Note: the PDK is modified. The flow below ran on ASAP7 with modified .lib files, in which the cells' delays, pin capacitances and power were randomly rescaled. The results are therefore not those of the original ASAP7. The other PDK files (.lef, .gds, wire RC) are unchanged.

===== config.mk =====
export PLATFORM = asap7
export DESIGN_NAME = cnt_read_sched_flat
export DESIGN_NICKNAME = d
export VERILOG_FILES = /design/src/rtl/cnt_read_sched_if.sv /design/src/rtl/cnt_read_sched.sv /design/src/flat_wrapper.sv
export SDC_FILE = /design/constraint.sdc
export NUM_CORES = 1
export LEC_CHECK = 0
export ABC_CLOCK_PERIOD_IN_PS = 400
export BUFFER_PORTS_ARGS = -buffer_cell BUFx2_ASAP7_75t_R
export CAP_MARGIN = 40
export CORE_MARGIN = 1
export CORE_UTILIZATION = 35
export CORNER = TC
export DETAILED_ROUTE_END_ITERATION = 8
export GPL_TIMING_DRIVEN = 0
export PLACE_DENSITY = 0.65
export SLEW_MARGIN = 20
export SYNTH_ARGS = -nofsm -noshare
export SYNTH_HDL_FRONTEND = slang
export SYNTH_SLANG_ARGS = --single-unit
export TC_NLDM_LIB_FILES = /design/modified/asap7sc7p5t_AO_RVT_TT_nldm_211120.lib /design/modified/asap7sc7p5t_INVBUF_RVT_TT_nldm_220122.lib /design/modified/asap7sc7p5t_OA_RVT_TT_nldm_211120.lib /design/modified/asap7sc7p5t_SIMPLE_RVT_TT_nldm_211120.lib /design/modified/asap7sc7p5t_SEQ_RVT_TT_nldm_220123.lib

===== constraint.sdc =====
# times in ps, capacitances in fF
create_clock -name clk -period 400 [get_ports clk]
set_input_delay 80 -clock clk [delete_from_list [all_inputs] [get_ports clk]]
set_output_delay 80 -clock clk [all_outputs]
set_load 0.5 [all_outputs]

===== src/rtl/cnt_read_sched_if.sv =====
// cnt_read_sched_if: request/response bus between the sweep sequencer and the counter read mux
interface cnt_read_sched_if #(
    parameter int CW = 5,
    parameter int IW = 3
);
    logic          req;
    logic [IW-1:0] idx;
    logic          valid;
    logic [CW-1:0] data;
    modport master (output req, idx, input valid, data);
    modport slave (input req, idx, output valid, data);
endinterface


===== src/rtl/cnt_read_sched.sv =====
// cnt_read_sched: sweeps every event counter through the read mux into one snapshot word
module cnt_read_sched #(
    parameter int          NUM_CNT   = 5,
    parameter int          CW        = 5,
    parameter int          IW        = 3,
    parameter int          TIMEOUT   = 8,
    parameter logic [3:0]  IDLE_CODE = 4'b0100
) (
    input  logic                  clk,
    input  logic                  reset,
    input  logic [3:0]            state,
    input  logic                  start,
    cnt_read_sched_if.master      mux,
    output logic                  busy,
    output logic                  done,
    output logic                  err,
    output logic [NUM_CNT*CW-1:0] snap
);
    localparam int TW = $clog2(TIMEOUT + 1);

    typedef enum logic [1:0] {S_IDLE, S_REQ, S_WAIT, S_DONE} fsm_t;

    fsm_t                  fsm, fsm_d;
    logic                  req, req_d, busy_d, done_d, err_d, main_idle;
    logic [IW-1:0]         idx, idx_d;
    logic [TW-1:0]         timer, timer_d;
    logic [NUM_CNT*CW-1:0] snap_d;

    assign main_idle = state == IDLE_CODE;
    assign mux.req   = req;
    assign mux.idx   = idx;

    always_ff @(posedge clk or negedge reset) begin
        if (!reset) begin
            fsm   <= S_IDLE;
            req   <= 1'b0;
            idx   <= '0;
            busy  <= 1'b0;
            done  <= 1'b0;
            err   <= 1'b0;
            snap  <= '0;
            timer <= '0;
        end else begin
            fsm   <= fsm_d;
            req   <= req_d;
            idx   <= idx_d;
            busy  <= busy_d;
            done  <= done_d;
            err   <= err_d;
            snap  <= snap_d;
            timer <= timer_d;
        end
    end

    // Outputs are computed for the state being entered so that they appear registered.
    always_comb begin
        fsm_d   = fsm;
        req_d   = 1'b0;
        idx_d   = idx;
        busy_d  = busy;
        done_d  = 1'b0;
        err_d   = err;
        snap_d  = snap;
        timer_d = timer == TW'(TIMEOUT - 1) ? timer : timer + TW'(1);
        case (fsm)
            S_IDLE: if (start && main_idle) begin
                fsm_d  = S_REQ;
                req_d  = 1'b1;
                idx_d  = '0;
                busy_d = 1'b1;
                err_d  = 1'b0;
                snap_d = '0;
            end
            S_REQ: begin
                fsm_d   = S_WAIT;
                timer_d = '0;
            end
            S_WAIT: if (!main_idle) begin
                err_d = 1'b1;
                fsm_d = S_DONE;
            end else if (mux.valid) begin
                for (int i = 0; i < NUM_CNT; i++)
                    if (idx == IW'(i)) snap_d[CW*i +: CW] = mux.data;
                fsm_d = idx == IW'(NUM_CNT - 1) ? S_DONE : S_REQ;
                req_d = idx != IW'(NUM_CNT - 1);
                idx_d = idx == IW'(NUM_CNT - 1) ? idx : idx + IW'(1);
            end else if (timer == TW'(TIMEOUT - 1)) begin
                err_d = 1'b1;
                fsm_d = S_DONE;
            end
            default: begin
                fsm_d = S_IDLE;
                idx_d = '0;
            end
        endcase
        if (fsm_d == S_DONE) begin
            done_d = 1'b1;
            busy_d = 1'b0;
        end
    end
endmodule


===== src/flat_wrapper.sv =====
// flat-port wrapper written by rule: the top's interface ports become plain ports
module cnt_read_sched_flat 
#(
    parameter int          NUM_CNT   = 5,
    parameter int          CW        = 5,
    parameter int          IW        = 3,
    parameter int          TIMEOUT   = 8,
    parameter logic [3:0]  IDLE_CODE = 4'b0100
)
  (clk, reset, state, start, busy, done, err, snap, mux_req, mux_idx, mux_valid, mux_data);
  cnt_read_sched_if #(.CW(CW), .IW(IW)) mux_i ();
  input  logic clk;
  input  logic reset;
  input  logic [3:0] state;
  input  logic start;
  output logic busy;
  output logic done;
  output logic err;
  output logic [NUM_CNT*CW-1:0] snap;
  output wire logic [$bits(mux_i.req)-1:0] mux_req;
  output wire logic [$bits(mux_i.idx)-1:0] mux_idx;
  input wire logic [$bits(mux_i.valid)-1:0] mux_valid;
  input wire logic [$bits(mux_i.data)-1:0] mux_data;
  assign mux_req = mux_i.req;
  assign mux_idx = mux_i.idx;
  assign mux_i.valid = mux_valid;
  assign mux_i.data = mux_data;
  cnt_read_sched #(.NUM_CNT(NUM_CNT), .CW(CW), .IW(IW), .TIMEOUT(TIMEOUT), .IDLE_CODE(IDLE_CODE)) u_core (.clk(clk), .reset(reset), .state(state), .start(start), .mux(mux_i), .busy(busy), .done(done), .err(err), .snap(snap));
endmodule

===== asap7_excerpts/config.mk =====
# Some lines of asap7/config.mk
# A value set with ?= is a default, which the design's own settings replace.
export DONT_USE_CELLS          = *x1p*_ASAP7* *xp*_ASAP7*
export DONT_USE_CELLS          += SDF* ICG*
export IO_PLACER_H             ?= M4
export IO_PLACER_V             ?= M5
export MIN_ROUTING_LAYER       ?= M2
export MIN_CLK_ROUTING_LAYER   ?= M4
export MAX_ROUTING_LAYER       ?= M7

===== asap7_excerpts/tech.lef =====
# Some lines of asap7/lef/asap7_tech_1x_201209.lef
LAYER M2
  TYPE ROUTING ;
  DIRECTION HORIZONTAL ;
  WIDTH 0.018 ;
  PITCH 0.045 0.036 ;
END M2
LAYER M3
  TYPE ROUTING ;
  DIRECTION VERTICAL ;
  PITCH 0.036 ;
  WIDTH 0.018 ;
END M3
LAYER M4
  TYPE ROUTING ;
  DIRECTION HORIZONTAL ;
  PITCH 0.048 ;
  WIDTH 0.024 ;
END M4
LAYER M5
  TYPE ROUTING ;
  DIRECTION VERTICAL ;
  PITCH 0.048 ;
  WIDTH 0.024 ;
END M5
LAYER M6
  TYPE ROUTING ;
  DIRECTION HORIZONTAL ;
  PITCH 0.064 ;
  WIDTH 0.032 ;
END M6
LAYER M7
  TYPE ROUTING ;
  DIRECTION VERTICAL ;
  PITCH 0.064 ;
  WIDTH 0.032 ;
  TYPE ROUTING ;
  DIRECTION VERTICAL ;
END M7
# Some lines of asap7/lef/asap7sc7p5t_28_R_1x_220121a.lef
SITE asap7sc7p5t
  CLASS CORE ;
  SIZE 0.054 BY 0.270 ;
END asap7sc7p5t

===== asap7_excerpts/setRC.tcl =====
# Some lines of asap7/setRC.tcl
# Resistance in kohm and capacitance in fF, per um of wire. Final timing uses extracted values instead.
set_layer_rc -layer M2 -resistance 4.62311E-02 -capacitance 1.84542E-01
set_layer_rc -layer M3 -resistance 3.63251E-02 -capacitance 1.53955E-01
set_layer_rc -layer M4 -resistance 2.03083E-02 -capacitance 1.89434E-01
set_layer_rc -layer M5 -resistance 1.93005E-02 -capacitance 1.71593E-01
set_layer_rc -layer M6 -resistance 1.18619E-02 -capacitance 1.76146E-01
set_layer_rc -layer M7 -resistance 1.25311E-02 -capacitance 1.47030E-01
set_wire_rc -signal -resistance 3.23151E-02 -capacitance 1.73323E-01
set_wire_rc -clock -resistance 5.13971E-02 -capacitance 1.44549E-01

===== asap7_excerpts/modified/cells.lib =====
/* modified .lib (not the original values) */
/* An excerpt, not the whole library; the values are the modified ones that the flow read. It holds,
   for a selection of cell families, the type with the most instances after synthesis of the first
   run. Some cells of the worst setup path after layout of the first run are included. Some of that
   path's arcs have their delay table, with only the index points near the path's slews and loads.
   Further tables are examples, with their first few index points only. All files have the units and
   conditions of the first. Everything else is left out. */
/* /design/modified/asap7sc7p5t_AO_RVT_TT_nldm_211120.lib (modified) */
library (asap7sc7p5t_AO_RVT_TT_nldm_211120) {
  delay_model : table_lookup;
  capacitive_load_unit (1,ff);
  leakage_power_unit : "1pW";
  time_unit : "1ps";
  voltage_unit : "1V";
  input_threshold_pct_fall : 50;
  input_threshold_pct_rise : 50;
  nom_voltage : 0.7;
  output_threshold_pct_fall : 50;
  output_threshold_pct_rise : 50;
  slew_lower_threshold_pct_fall : 10;
  slew_lower_threshold_pct_rise : 10;
  slew_upper_threshold_pct_fall : 90;
  slew_upper_threshold_pct_rise : 90;
  lu_table_template (delay_template_7x7_x1) {
    variable_1 : input_net_transition;
    variable_2 : total_output_net_capacitance;
  }
  cell (AO21x1_ASAP7_75t_R) {
    area : 0.08748;
    leakage_power () {
      value : 78.8665;
    }
    pin (Y) {
      direction : output;
      function : "(A1 * A2) + (B)";
      timing () {
        related_pin : "A1";
        timing_sense : positive_unate;
        timing_type : combinational;
        cell_rise (delay_template_7x7_x1) {
          index_1 ("5, 10, 20");
          index_2 ("0.72, 1.44, 2.88");
          values ( \
            "11.4434, 13.6894, 17.7707", \
            "12.2038, 14.4487, 18.5263", \
            "13.6005, 15.8478, 19.9337" \
          );
        }
      }
    }
    pin (A1) {
      direction : input;
      capacitance : 0.617188;
      rise_capacitance : 0.617188;
      fall_capacitance : 0.607702;
    }
    pin (A2) {
      direction : input;
      capacitance : 0.632722;
      rise_capacitance : 0.632722;
      fall_capacitance : 0.632267;
    }
    pin (B) {
      direction : input;
      capacitance : 0.633518;
      rise_capacitance : 0.626606;
      fall_capacitance : 0.633518;
    }
  }
}
/* /design/modified/asap7sc7p5t_INVBUF_RVT_TT_nldm_220122.lib (modified) */
library (asap7sc7p5t_INVBUF_RVT_TT_nldm_211120) {
  lu_table_template (delay_template_7x7_x1) {
    variable_1 : input_net_transition;
    variable_2 : total_output_net_capacitance;
  }
  power_lut_template (power_template_7x7_x1) {
    variable_1 : input_transition_time;
    variable_2 : total_output_net_capacitance;
  }
  cell (BUFx2_ASAP7_75t_R) {
    area : 0.0729;
    pin (Y) {
      direction : output;
      function : "A";
      timing () {
        related_pin : "A";
        timing_sense : positive_unate;
        timing_type : combinational;
        cell_rise (delay_template_7x7_x1) {
          index_1 ("40, 80");
          index_2 ("1.44, 2.88");
          values ( \
            "23.2084, 26.0736", \
            "29.3794, 32.3299" \
          );
        }
      }
    }
    pin (A) {
      direction : input;
      capacitance : 0.753333;
      rise_capacitance : 0.753333;
      fall_capacitance : 0.753264;
    }
  }
  cell (BUFx6f_ASAP7_75t_R) {
    area : 0.1458;
    leakage_power () {
      value : 356.067;
    }
    pin (Y) {
      direction : output;
      function : "A";
    }
    pin (A) {
      direction : input;
      capacitance : 1.69605;
      rise_capacitance : 1.69438;
      fall_capacitance : 1.69605;
    }
  }
  cell (INVx1_ASAP7_75t_R) {
    area : 0.04374;
    leakage_power () {
      value : 28.6489;
    }
    pin (Y) {
      direction : output;
      function : "!A";
      timing () {
        related_pin : "A";
        timing_sense : negative_unate;
        timing_type : combinational;
        cell_rise (delay_template_7x7_x1) {
          index_1 ("40, 80, 160");
          index_2 ("1.44, 2.88, 5.76");
          values ( \
            "22.1475, 30.2126, 42.7592", \
            "30.0919, 41.4525, 58.122", \
            "40.986, 56.7753, 80.0048" \
          );
        }
      }
      internal_power () {
        related_pin : "A";
        rise_power (power_template_7x7_x1) {
          index_1 ("5, 10, 20");
          index_2 ("0.72, 1.44");
          values ( \
            "0.0644353, 0.0661212", \
            "0.0616056, 0.0631961", \
            "0.0606134, 0.0616189" \
          );
        }
      }
    }
    pin (A) {
      direction : input;
      capacitance : 0.595131;
      rise_capacitance : 0.595131;
      fall_capacitance : 0.594861;
    }
  }
}
/* /design/modified/asap7sc7p5t_OA_RVT_TT_nldm_211120.lib (modified) */
library (asap7sc7p5t_OA_RVT_TT_nldm_211120) {
  lu_table_template (delay_template_7x7_x1) {
    variable_1 : input_net_transition;
    variable_2 : total_output_net_capacitance;
  }
  power_lut_template (power_template_7x7_x1) {
    variable_1 : input_transition_time;
    variable_2 : total_output_net_capacitance;
  }
  cell (OA211x2_ASAP7_75t_R) {
    area : 0.11664;
    leakage_power () {
      value : 142.601;
    }
    pin (Y) {
      direction : output;
      function : "(A1 * B * C) + (A2 * B * C)";
      timing () {
        related_pin : "A1";
        timing_sense : positive_unate;
        timing_type : combinational;
        cell_rise (delay_template_7x7_x1) {
          index_1 ("5, 10");
          index_2 ("1.44, 2.88");
          values ( \
            "31.5195, 36.5357", \
            "33.2077, 38.2302" \
          );
        }
      }
      internal_power () {
        related_pin : "C";
        when : "(!A1 * A2 * B)";
        rise_power (power_template_7x7_x1) {
          index_1 ("5, 10, 20");
          index_2 ("1.44, 2.88");
          values ( \
            "0.158732, 0.163946", \
            "0.15707, 0.162401", \
            "0.155886, 0.160808" \
          );
        }
      }
    }
    pin (A1) {
      direction : input;
      capacitance : 0.561306;
      rise_capacitance : 0.555591;
      fall_capacitance : 0.561306;
    }
    pin (A2) {
      direction : input;
      capacitance : 0.594444;
      rise_capacitance : 0.594149;
      fall_capacitance : 0.594444;
    }
    pin (B) {
      direction : input;
      capacitance : 0.452884;
      rise_capacitance : 0.452884;
      fall_capacitance : 0.445681;
    }
    pin (C) {
      direction : input;
      capacitance : 0.465122;
      rise_capacitance : 0.465122;
      fall_capacitance : 0.455234;
    }
  }
}
/* /design/modified/asap7sc7p5t_SIMPLE_RVT_TT_nldm_211120.lib (modified) */
library (asap7sc7p5t_SIMPLE_RVT_TT_nldm_211120) {
  lu_table_template (delay_template_7x7_x1) {
    variable_1 : input_net_transition;
    variable_2 : total_output_net_capacitance;
  }
  cell (AND3x1_ASAP7_75t_R) {
    area : 0.08748;
    leakage_power () {
      value : 59.4484;
    }
    pin (Y) {
      direction : output;
      function : "(A * B * C)";
      timing () {
        related_pin : "A";
        timing_sense : positive_unate;
        timing_type : combinational;
        cell_rise (delay_template_7x7_x1) {
          index_1 ("5, 10");
          index_2 ("0.72, 1.44");
          values ( \
            "25.4077, 29.7953", \
            "26.9108, 31.3533" \
          );
        }
      }
    }
    pin (A) {
      direction : input;
      capacitance : 0.62514;
      rise_capacitance : 0.624448;
      fall_capacitance : 0.62514;
    }
    pin (B) {
      direction : input;
      capacitance : 0.586196;
      rise_capacitance : 0.586196;
      fall_capacitance : 0.573567;
    }
    pin (C) {
      direction : input;
      capacitance : 0.585427;
      rise_capacitance : 0.585427;
      fall_capacitance : 0.571634;
    }
  }
  cell (NAND2x1_ASAP7_75t_R) {
    area : 0.08748;
    leakage_power () {
      value : 80.2872;
    }
    pin (Y) {
      direction : output;
      function : "(!A) + (!B)";
      timing () {
        related_pin : "A";
        timing_sense : negative_unate;
        timing_type : combinational;
        cell_rise (delay_template_7x7_x1) {
          index_1 ("5, 10, 20");
          index_2 ("0.72, 1.44");
          values ( \
            "9.13185, 11.7403", \
            "10.6414, 13.3355", \
            "13.8606, 16.504" \
          );
        }
      }
    }
    pin (A) {
      direction : input;
      capacitance : 0.92087;
      rise_capacitance : 0.92087;
      fall_capacitance : 0.887193;
    }
    pin (B) {
      direction : input;
      capacitance : 0.921008;
      rise_capacitance : 0.919624;
      fall_capacitance : 0.921008;
    }
  }
  cell (NOR3x1_ASAP7_75t_R) {
    area : 0.16038;
    leakage_power () {
      value : 76.8225;
    }
    pin (Y) {
      direction : output;
      function : "(!A * !B * !C)";
      timing () {
        related_pin : "A";
        timing_sense : negative_unate;
        timing_type : combinational;
        cell_rise (delay_template_7x7_x1) {
          index_1 ("5, 10, 20");
          index_2 ("0.72, 1.44");
          values ( \
            "5.77291, 7.65519", \
            "6.62136, 8.55584", \
            "8.13135, 10.356" \
          );
        }
      }
    }
    pin (A) {
      direction : input;
      capacitance : 1.23689;
      rise_capacitance : 1.23689;
      fall_capacitance : 1.23399;
    }
    pin (B) {
      direction : input;
      capacitance : 1.20152;
      rise_capacitance : 1.15335;
      fall_capacitance : 1.20152;
    }
    pin (C) {
      direction : input;
      capacitance : 1.16109;
      rise_capacitance : 1.10784;
      fall_capacitance : 1.16109;
    }
  }
  cell (OR4x1_ASAP7_75t_R) {
    area : 0.10206;
    leakage_power () {
      value : 56.8492;
    }
    pin (Y) {
      direction : output;
      function : "(A) + (B) + (C) + (D)";
      timing () {
        related_pin : "A";
        timing_sense : positive_unate;
        timing_type : combinational;
        cell_rise (delay_template_7x7_x1) {
          index_1 ("5, 10");
          index_2 ("0.72, 1.44, 2.88");
          values ( \
            "10.1224, 12.4216, 16.7889", \
            "11.3935, 13.682, 18.0533" \
          );
        }
      }
    }
    pin (A) {
      direction : input;
      capacitance : 0.625984;
      rise_capacitance : 0.625984;
      fall_capacitance : 0.622123;
    }
    pin (B) {
      direction : input;
      capacitance : 0.579448;
      rise_capacitance : 0.568128;
      fall_capacitance : 0.579448;
    }
    pin (C) {
      direction : input;
      capacitance : 0.575166;
      rise_capacitance : 0.56388;
      fall_capacitance : 0.575166;
    }
    pin (D) {
      direction : input;
      capacitance : 0.595594;
      rise_capacitance : 0.582532;
      fall_capacitance : 0.595594;
    }
  }
  cell (TIEHIx1_ASAP7_75t_R) {
    area : 0.04374;
    leakage_power () {
      value : 0.815455;
    }
    pin (H) {
      direction : output;
      function : "1";
    }
  }
}
/* /design/modified/asap7sc7p5t_SEQ_RVT_TT_nldm_220123.lib (modified) */
library (asap7sc7p5t_SEQ_RVT_TT_nldm_220123) {
  lu_table_template (delay_template_7x7) {
    variable_1 : input_net_transition;
    variable_2 : total_output_net_capacitance;
  }
  power_lut_template (passive_power_template_7x1) {
    variable_1 : input_transition_time;
  }
  cell (DFFASRHQNx1_ASAP7_75t_R) {
    area : 0.37908;
    leakage_power () {
      value : 126.964;
    }
    pin (QN) {
      direction : output;
      function : "IQN";
      timing () {
        related_pin : "CLK";
        timing_sense : non_unate;
        timing_type : rising_edge;
        cell_fall (delay_template_7x7) {
          index_1 ("10, 20, 40, 80");
          index_2 ("2.88, 5.76, 11.52");
          values ( \
            "56.5352, 67.5471, 85.2751", \
            "59.2911, 70.3049, 88.0344", \
            "63.9386, 74.9557, 92.6977", \
            "70.6797, 81.6998, 99.4447" \
          );
        }
      }
    }
    pin (CLK) {
      direction : input;
      capacitance : 0.421238;
      rise_capacitance : 0.421238;
      fall_capacitance : 0.419597;
      internal_power () {
        when : "(!D * !RESETN * !SETN * !QN)";
        rise_power (passive_power_template_7x1) {
          index_1 ("5, 10");
          values ( \
            "0.18157, 0.179593" \
          );
        }
      }
    }
    pin (D) {
      direction : input;
      capacitance : 0.511128;
      rise_capacitance : 0.511128;
      fall_capacitance : 0.508467;
    }
    pin (RESETN) {
      direction : input;
      capacitance : 0.673209;
      rise_capacitance : 0.673209;
      fall_capacitance : 0.670965;
    }
    pin (SETN) {
      direction : input;
      capacitance : 0.9823;
      rise_capacitance : 0.980288;
      fall_capacitance : 0.9823;
    }
    ff (IQN,IQNN) {
      clear : "!SETN";
      clocked_on : "CLK";
      next_state : "!D";
      preset : "!RESETN";
    }
  }
}

Results with the modified .lib:
**Use of the excerpt's cells after synthesis of the first run**

Cells by type:

| cell type | count | area of all instances (µm²) |
|---|---|---|
| DFFASRHQNx1 | 38 | 14.405 |
| INVx1 | 36 | 1.575 |
| OA211x2 | 18 | 2.100 |
| AO21x1 | 18 | 1.575 |
| AND3x1 | 11 | 0.962 |
| OR4x1 | 8 | 0.816 |
| NAND2x1 | 5 | 0.437 |
| NOR3x1 | 3 | 0.481 |
| BUFx6f | 3 | 0.437 |
| BUFx2 | 3 | 0.219 |
| TIEHIx1 | 1 | 0.044 |
| other types (23) | 65 | 7.902 |
| total | 209 | 30.953 |

**Slew, load and delay along the final worst setup path of the first run**

Extracted parasitics: loads include the wires, and delays are computed at the effective capacitance, not at the whole load.

- Path kind: reg2out
- Clock arrival at the launching flip-flop: 44.8 ps

Arcs:

| cell type | timing arc | edges | wire delay to the input (ps) | input slew (ps) | load (fF) | cell delay (ps) |
|---|---|---|---|---|---|---|
| DFFASRHQNx1 | CLK -> QN | rise -> fall | 0.0 | 26.9 | 7.28 | 76.2 |
| INVx1 | A -> Y | fall -> rise | 1.0 | 56.6 | 4.28 | 41.7 |
| BUFx2 | A -> Y | rise -> rise | 0.1 | 54.1 | 0.79 | 24.1 |

- Arrival: 187.9 ps
- Required time: 320.0 ps
- Path slack: 132.1 ps

Results with the modified .lib:
==> flow_summary.ini, run 1 <==
[status]
status = finished, final reports clean

[power_and_ir_drop]
vdd_ir_drop_max_uv = 2100
power.leakage_uw = 0.0195
p_switching_uw = 169
power_frac_comb_pct = 51.0
switching_share_pct = 48.5
intPower_uw = 180
seqPwrFrac_pct = 34.3
cellPowerDensity_nw_per_um2 = 9080
p_total_uw = 349
pwr-share-clk_pct = 14.7

[final_layout]
diodes = 0
nets = 310
syn2layout_area_growth_pct = 24.2
drive_above_1_share_pct = 38.3
fillCellCount = 486
layout_common_cells = BUFx2, DFFASRHQNx1, TIEHIx1
mostFrequentLayoutCell = BUFx2

[setup_path]
crit_chain = INVx1 -> BUFx2
required_ps = 320
max_stage_delay_ps = 76
cpLargestDelayFamily = flip-flops
cp-start-kind = register
slowest_stage = DFFASRHQNx1
cp.arrival_ps = 188
cp-end-kind = output port
worstPathBufferInverterCount = 2
crit_type = reg -> out
cp_max_fo = 9

[synth]
ys_ff_latch = 38
ys_types = 34
syn_area_um2 = 31.0
synth_ff_type = DFFASRHQNx1
syn_inst = 209
syn-mean-instance-area_um2 = 0.148
yosysWarnings = 1
ys_async_sr_fraction_pct = 100
ys_seq_area_share_pct = 46.5

[grt]
grt_pass1_vias = 2109
grt_pass1_wl_um = 1030
grt_start_max_net_pins = 39
grt_use_total_pct = 5.96
overflow = 0

[route]
via_per_inst = 6.33
wl_m2_um = 241
via_count = 2315
drt-initial-drc-count = 50
m4_length_um = 55
first_pass_iters = 3
drc = 0
route.m3.wl_um = 330
wl_per_cell_um = 1.76
wl_um = 644
drtAntennaViolNets = 0

[timing]
tightestPinTransition_ps = 131
fin_tns_setup_ps = 0
min_period_ps = 268
clock_skew_ps = 3.79
slew_viol_final = 0
timing.fmax_ghz = 3.73
finalHoldViolations = 0
rsz0062_at_grt = no
max_slew_margin_pct = 59.2
fin_crit_sh_pct = 67.0
setup_viol = 0

[clocking]
cts_buffers = 5
cts.repair.resized = 0
clkTransAtPathRegs_ps = 28
postCtsSetupRepairBufs = 0
ctsHoldBuffers = 0
insertion_delay_ps = 45
clockBufferDepth = 2
cts_tree = built
cts_max_level = 2
cts.sinks = 38
cts_root_buf = BUFx2

[floorplan]
core_um2 = 85.8
io_pins = 45
fp.dieW_um = 11.4
num_rows = 34
dieHeight_um = 11.4
initial_core_util_pct = 36.1
die_area_um2 = 130

[placed_design]
port_buffers = 44
hpwl_um = 493
place.gp.congestion = 0.534

[flow_run]
maxCapViolations = 0

[hold_path]
hp-class = reg -> reg
-- worst register-to-register path, stage delays in order (launching register included) --
cell	delay, ps
DFFASRHQNx1	76
INVx3	26
AND4x2	59
AND5x1	54
AO21x2	13
-- per-layer routing --
metal / share of wire, % / vias up / track usage, %
M5: 2.5 / 0 / 1.27
M4: 8.5 / 27 / 2.04
M7: 0 / - / 0
M6: 0 / 0 / 0
M1: - / 882 / -
M3: 51 / 129 / 12.4
M2: 37 / 1277 / 13.3
-- stage by stage --
step	instance area, um^2	setup WS (ps)	hold WS (ps)	std cells	utilization, %
2_1_floorplan	32.6	164	43.9	246	-
3_3_place_gp	37.8	133	45.6	358	44.0
3_5_place_dp	37.8	132	46.2	358	44.0
4_1_cts	38.4	133	44.9	366	44.8
5_1_grt	38.4	124	47.2	366	44.8
6_report	38.4	132	44.5	366	44.8
-- final timing paths --
| kind | startpoint | slack, ps | endpoint | depth (start not counted) |
|---|---|---|---|---|
| hold / removal | u_core.busy | 44 | u_core.busy | 1 |
| max in group asynchronous | reset | 314 | u_core.snap[15] | 1 |
| setup / recovery | u_core.mux.idx[0] | 132 | mux_idx[0] | 2 |
| min in group asynchronous | reset | 57 | u_core.fsm[0] | 1 |
| hold reg to reg | u_core.busy | 44 | u_core.busy | 1 |
| setup reg to reg | u_core.mux.idx[2] | 159 | u_core.snap[20] | 4 |
-- area by class of cell --
class | count | area [um^2] | area share, %
Clock inverter | 1 | 0.0437 | 0.114
Multi-Input combinational cell | 120 | 13.4 | 35.0
Tie cell | 38 | 1.66 | 4.32
Tap cell | 68 | 1.98 | 5.16
Sequential cell | 38 | 14.4 | 37.5
Timing Repair Buffer | 44 | 3.21 | 8.35
Clock buffer | 7 | 0.627 | 1.63
Buffer | 10 | 1.21 | 3.15
Inverter | 40 | 1.85 | 4.82
-- power by group through the flow --
stage | clock, uW | sequential, uW | combinational (uW)
floorplan | 0 | 118 | 134
global placement | 0 | 121 | 177
detailed placement | 0 | 122 | 179
CTS | 52.6 | 120 | 180
global route | 55.9 | 122 | 190
finish | 51.3 | 120 | 178
-- sequential cells by signal (all words and copies together) (netlist names) --
signal          count
u_core.mux.idx      3
u_core.err          1
u_core.snap        25
u_core.timer        4
u_core.busy         1
u_core.mux.req      1
u_core.fsm          2
u_core.done         1
-- Yosys cell counts, drive strengths merged (2+ instances only) --
cell type	number	share of area, %
INV	40	6.0
AND2	7	2.2
AND4	3	1.0
AO31	2	1.5
OR3	4	1.1
OR5	4	1.5
BUF	10	3.9
AND5	9	5.1
OA211	18	6.8
AO21	23	6.7
NOR2	2	0.57
OAI21	4	1.5
NOR3	3	1.6
OA21	11	3.6
AO32	2	0.75
DFFASRHQN	38	47
OA31	2	1.4
AND3	11	3.1
OR4	8	2.6
NAND2	5	1.4
-- cell families after synthesis --
logic type             after synthesis  synth area share, %
AOI/OAI and AO/OA                   63                 22.7
buffers and inverters               50                 9.89
DFF                                 38                 46.5
other                                1                0.141
and+or+nand+nor                     57                 20.7
Power figures use the tool's default switching activity.
==> run 2, diff against run 1 <==
ABC_CLOCK_PERIOD_IN_PS = 240   (was 400)
PLACE_DENSITY = 0.67   (was 0.65)
clock period = 240 ps   (was 400 ps; I/O delays follow)
Results with the modified .lib:
==> run 2 against run 1 <==
Global-route usage decreased by 0.19 points. Die area unchanged. Cell area increased by 0.68%. Hold slack got worse by 22 ps. Largest power group unchanged.
==> flow_summary.ini, run 2 (synthesis gave the netlist of run 1 again) <==
[grt]
grt_pass1_vias = 2163
grt_start_max_net_pins = 39
overflow = 0
grt_use_total_pct = 5.77
grt_pass1_wl_um = 1000

[route]
first_pass_iters = 4
wl_per_cell_um = 1.67
drtAntennaViolNets = 0
drt-initial-drc-count = 37
wl_um = 616
via_per_inst = 6.20
via_count = 2282
drc = 0

[final_layout]
regMostFlops = u_core.snap
syn2layout_area_growth_pct = 25.0
largest_reg_flops = 25
drive_above_1_share_pct = 39.3
layout_common_cells = BUFx2, DFFASRHQNx1, TIEHIx1
top_regs = u_core.snap x25, u_core.timer x4, u_core.mux.idx x3
nets = 313
mostFrequentLayoutCell = BUFx2
diodes = 0
final_cell_area_um2 = 38.7

[flow_run]
maxCapViolations = 0

[clocking]
clockBufferDepth = 2
cts_tree = built
cts_buffers = 5
ctsHoldBuffers = 0
insertion_delay_ps = 45
cts_max_level = 2
cts.sinks = 38
cts_root_buf = BUFx2
clkTransAtPathRegs_ps = 28

[floorplan]
num_rows = 34
dieHeight_um = 11.4
io_pins = 45
die_area_um2 = 130
core_um2 = 85.8
initial_core_util_pct = 36.1
fp.dieW_um = 11.4

[setup_path]
crit_start = u_core.mux.idx[1]
cp-end-kind = register
max_stage_delay_ps = 77
r2r_start = u_core.mux.idx[1]
cp_max_fo = 8
rrSetupSlack_ps = 8
slowest_stage = DFFASRHQNx1
reg2reg_depth = 4
required_ps = 271
cp.arrival_ps = 263
cp-start-kind = register
crit_type = reg -> reg
crit_chain = INVx2 -> AND5x2 -> OA211x2 -> AO21x1
timing.rr.end = u_core.snap[14]
critPathCapture = u_core.snap[14]

[placed_design]
place.gp.congestion = 0.541
port_buffers = 44
dpl_cell_area_um2 = 37.8
hpwl_um = 477

[power_and_ir_drop]
power.leakage_uw = 0.0201
cellPowerDensity_nw_per_um2 = 15100
vdd_ir_drop_max_uv = 3250

[status]
status = finished, final reports clean

[timing]
tightestPinTransition_ps = 130
clock_skew_ps = 4.30
fin_tns_setup_ps = 0
fin_crit_sh_pct = 96.7
min_period_ps = 232
timing.fmax_ghz = 4.31
finalHoldViolations = 0
slew_viol_final = 0
max_slew_margin_pct = 59.2
setup_viol = 0
rsz0062_at_grt = no

[hold_path]
hp-class = in -> async
run 2: cell count changes in the layout (fill, tap and decap cells not counted), sizes merged:
cell | before | now
BUF | 61 | 64
INV | 41 | 40
run 2: worst min-delay path by stage:
stage	start	endpoint	cells after the start
floorplan	reset	u_core.busy	0
global route	reset	u_core.fsm[0]	1
finish	reset	u_core.fsm[0]	1
global placement	u_core.busy	u_core.busy	1
CTS	reset	u_core.fsm[0]	1
detailed placement	u_core.busy	u_core.busy	1
run 2: metrics by stage:
stage	util, %	std cells	setup WS (ps)	hold slack (ps)	power (uW)
6_report	45.1	368	8.00	22.3	585
5_1_grt	45.1	368	0.0470	26.2	612
4_1_cts	44.9	367	4.53	27.0	585
3_5_place_dp	44.0	358	4.24	46.7	501
3_3_place_gp	44.0	358	5.67	45.7	498
2_1_floorplan	-	246	21.3	30.6	421
run 2: metal layers:
| layer | GRT usage [%] | wire, um |
|---|---|---|
| M3 | 11.8 | 314 |
| M4 | 2.01 | 49 |
| M2 | 12.9 | 232 |
| M7 | 0 | 0 |
| M6 | 0 | 0 |
| M5 | 1.46 | 18 |
run 2: area by class of cell:
type                       count  area (um^2)
tie                           38         1.66
sequential                    38         14.4
multi-input combinational    120         13.4
fill                         478         47.1
tap                           68         1.98
clock buffer                   7        0.598
timing repair buffer          47         3.53
inverter                      40         1.87
buffer                        10         1.21
run 2: repair_timing:
item,CTS,global route
hold endpoints to repair,0,0
cloned,0,0
gates resized for setup,0,1
setup endpoints to repair,1,4
setup buffers,2,1
run 2: report_power, final:
| group | leakage (uW) | switching [uW] | internal, uW |
|---|---|---|---|
| Sequential | 0.00261 | 39.6 | 155 |
| Combinational | 0.0169 | 185 | 122 |
| Clock | 0.000564 | 58.4 | 24.4 |
| Total | 0.0201 | 283 | 301 |
run 2: critical path: cells and delay by family, from the launching register on:
kind / cells / cell delay (ps)
DFF: 1 / 77
and+or+nand+nor: 1 / 55
AOI/OAI and AO/OA: 2 / 51
buffers and inverters: 1 / 35
==> run 3, diff against run 2 <==
CORE_UTILIZATION = 45   (was 35)
HOLD_SLACK_MARGIN = 10.0   (was not set)
PLACE_DENSITY = 0.8   (was 0.67)
Results with the modified .lib:
==> run 3 against run 2 <==
Hold slack improved by 2.6 ps. First-iteration DRC count grew 16%. Sequential share of layout area increased by 0.30 points. Cell count shrank 2.2%. Largest power group unchanged. Utilization rose by 12 points. Flip-flop and latch count unchanged. Combinational power down 2%. Die area shrank 19%. Routed wire length is 3.2% lower.
==> flow_summary.ini, run 3 (synthesis gave the netlist of run 1 again) <==
[power_and_ir_drop]
power_frac_comb_pct = 51.8
vdd_ir_drop_max_uv = 3580
power.leakage_uw = 0.0198
switching_share_pct = 48.3
seqPwrFrac_pct = 33.7
p_total_uw = 583
cellPowerDensity_nw_per_um2 = 15200
intPower_uw = 302
pwr-share-clk_pct = 14.5
p_switching_uw = 282

[floorplan]
initial_core_util_pct = 46.3
num_rows = 30
die_area_um2 = 106
fp.dieW_um = 10.3
io_pins = 45
core_um2 = 66.9
dieHeight_um = 10.3

[final_layout]
largest_reg_flops = 25
mostFrequentLayoutCell = BUFx2
drive_above_1_share_pct = 39.0
diodes = 0
regMostFlops = u_core.snap
top_regs = u_core.snap x25, u_core.timer x4, u_core.mux.idx x3
layout_common_cells = BUFx2, DFFASRHQNx1, TIEHIx1
syn2layout_area_growth_pct = 24.0
fillCellCount = 359
nets = 312

[route]
drc = 0
wl_um = 596
drtAntennaViolNets = 0
wl_per_cell_um = 1.66
drt-initial-drc-count = 43
first_pass_iters = 3
via_count = 2296
via_per_inst = 6.38

[grt]
grt_use_total_pct = 7.06
grt_pass1_wl_um = 983
grt_start_max_net_pins = 39
overflow = 0
grt_pass1_vias = 2190

[setup_path]
max_stage_delay_ps = 77
crit_chain = AND2x4 -> AND5x2 -> OA211x2 -> AO21x1
cpLargestDelayFamily = simple AND/OR/NAND/NOR gates
slowest_stage = DFFASRHQNx1
crit_type = reg -> reg
cp-start-kind = register
cp_max_fo = 9
required_ps = 272
cp-end-kind = register
worstPathBufferInverterCount = 0
cp.arrival_ps = 266

[placed_design]
place.gp.congestion = 0.515
dp_slack_ps = 5.28
hpwl_um = 466
port_buffers = 44

[clocking]
cts_buffers = 5
cts_root_buf = BUFx2
insertion_delay_ps = 45
clkTransAtPathRegs_ps = 25
cts_tree = built
clockBufferDepth = 2
cts.sinks = 38
ctsHoldBuffers = 0
cts_max_level = 2

[timing]
clock_skew_ps = 4.16
timing.fmax_ghz = 4.26
rsz0062_at_grt = no
max_slew_margin_pct = 59.5
slew_viol_final = 0
fin_tns_setup_ps = 0
tightestPinTransition_ps = 130
fin_crit_sh_pct = 97.8
finalHoldViolations = 0
setup_viol = 0
setup_ws_ps = 5.28
min_period_ps = 235

[hold_path]
hp-class = in -> async

[flow_run]
maxCapViolations = 0

[status]
status = finished, final reports clean
run 3: path summary, 6_finish.rpt:
| kind | startpoint | to | slack, ps | depth (start not counted) |
|---|---|---|---|---|
| max in group asynchronous | reset | u_core.snap[15] | 187 | 1 |
| setup / recovery | u_core.mux.idx[0] | u_core.snap[12] | 5 | 4 |
| min in group clk | state[0] | u_core.busy | 32 | 3 |
| hold reg to reg | u_core.busy | u_core.busy | 44 | 1 |
| hold / removal | reset | u_core.mux.req | 25 | 1 |
| setup reg to reg | u_core.mux.idx[0] | u_core.snap[12] | 5 | 4 |
run 3: power by group through the flow:
stage                     clock [uW]  sequential (uW)  combinational [uW]
after CTS                       85.0              200                 297
after floorplan                    0              197                 224
after detailed placement           0              203                 297
after global routing            89.6              200                 320
final                           84.6              196                 302
after global placement             0              201                 293
run 3: cell type report:
type,count,area [um^2],area share (%)
Clock inverter,1,0.0437,0.114
Tie cell,38,1.66,4.33
Tap cell,60,1.75,4.56
Clock buffer,7,0.627,1.63
Multi-Input combinational cell,120,13.4,35.0
Inverter,40,1.87,4.86
Buffer,10,1.21,3.15
Sequential cell,38,14.4,37.5
Timing Repair Buffer,46,3.38,8.81
run 3: per-stage QoR:
step	cell area, um^2	hold slack, ps	instances	util [%]
after floorplan	32.6	30.6	246	-
after global placement	37.5	45.3	350	56.1
after detailed placement	37.5	45.5	350	56.1
after CTS	38.2	24.8	358	57.1
after global routing	38.4	26.3	360	57.4
final	38.4	24.9	360	57.4
run 3: layer usage:
metal | up-vias | global-route usage [%] | wire length, um
M1 | 886 | - | -
M2 | 1220 | 14.5 | 208
M3 | 159 | 15.2 | 307
M4 | 31 | 2.40 | 57
M5 | 0 | 2.22 | 21
M6 | 0 | 0 | 0
M7 | - | 0 | 0
run 3: repair_timing:
action / 4_1_cts / 5_1_grt
endpoints found under the setup margin: 0 / 6
setup buffers: 0 / 2
gates resized for setup: 0 / 1
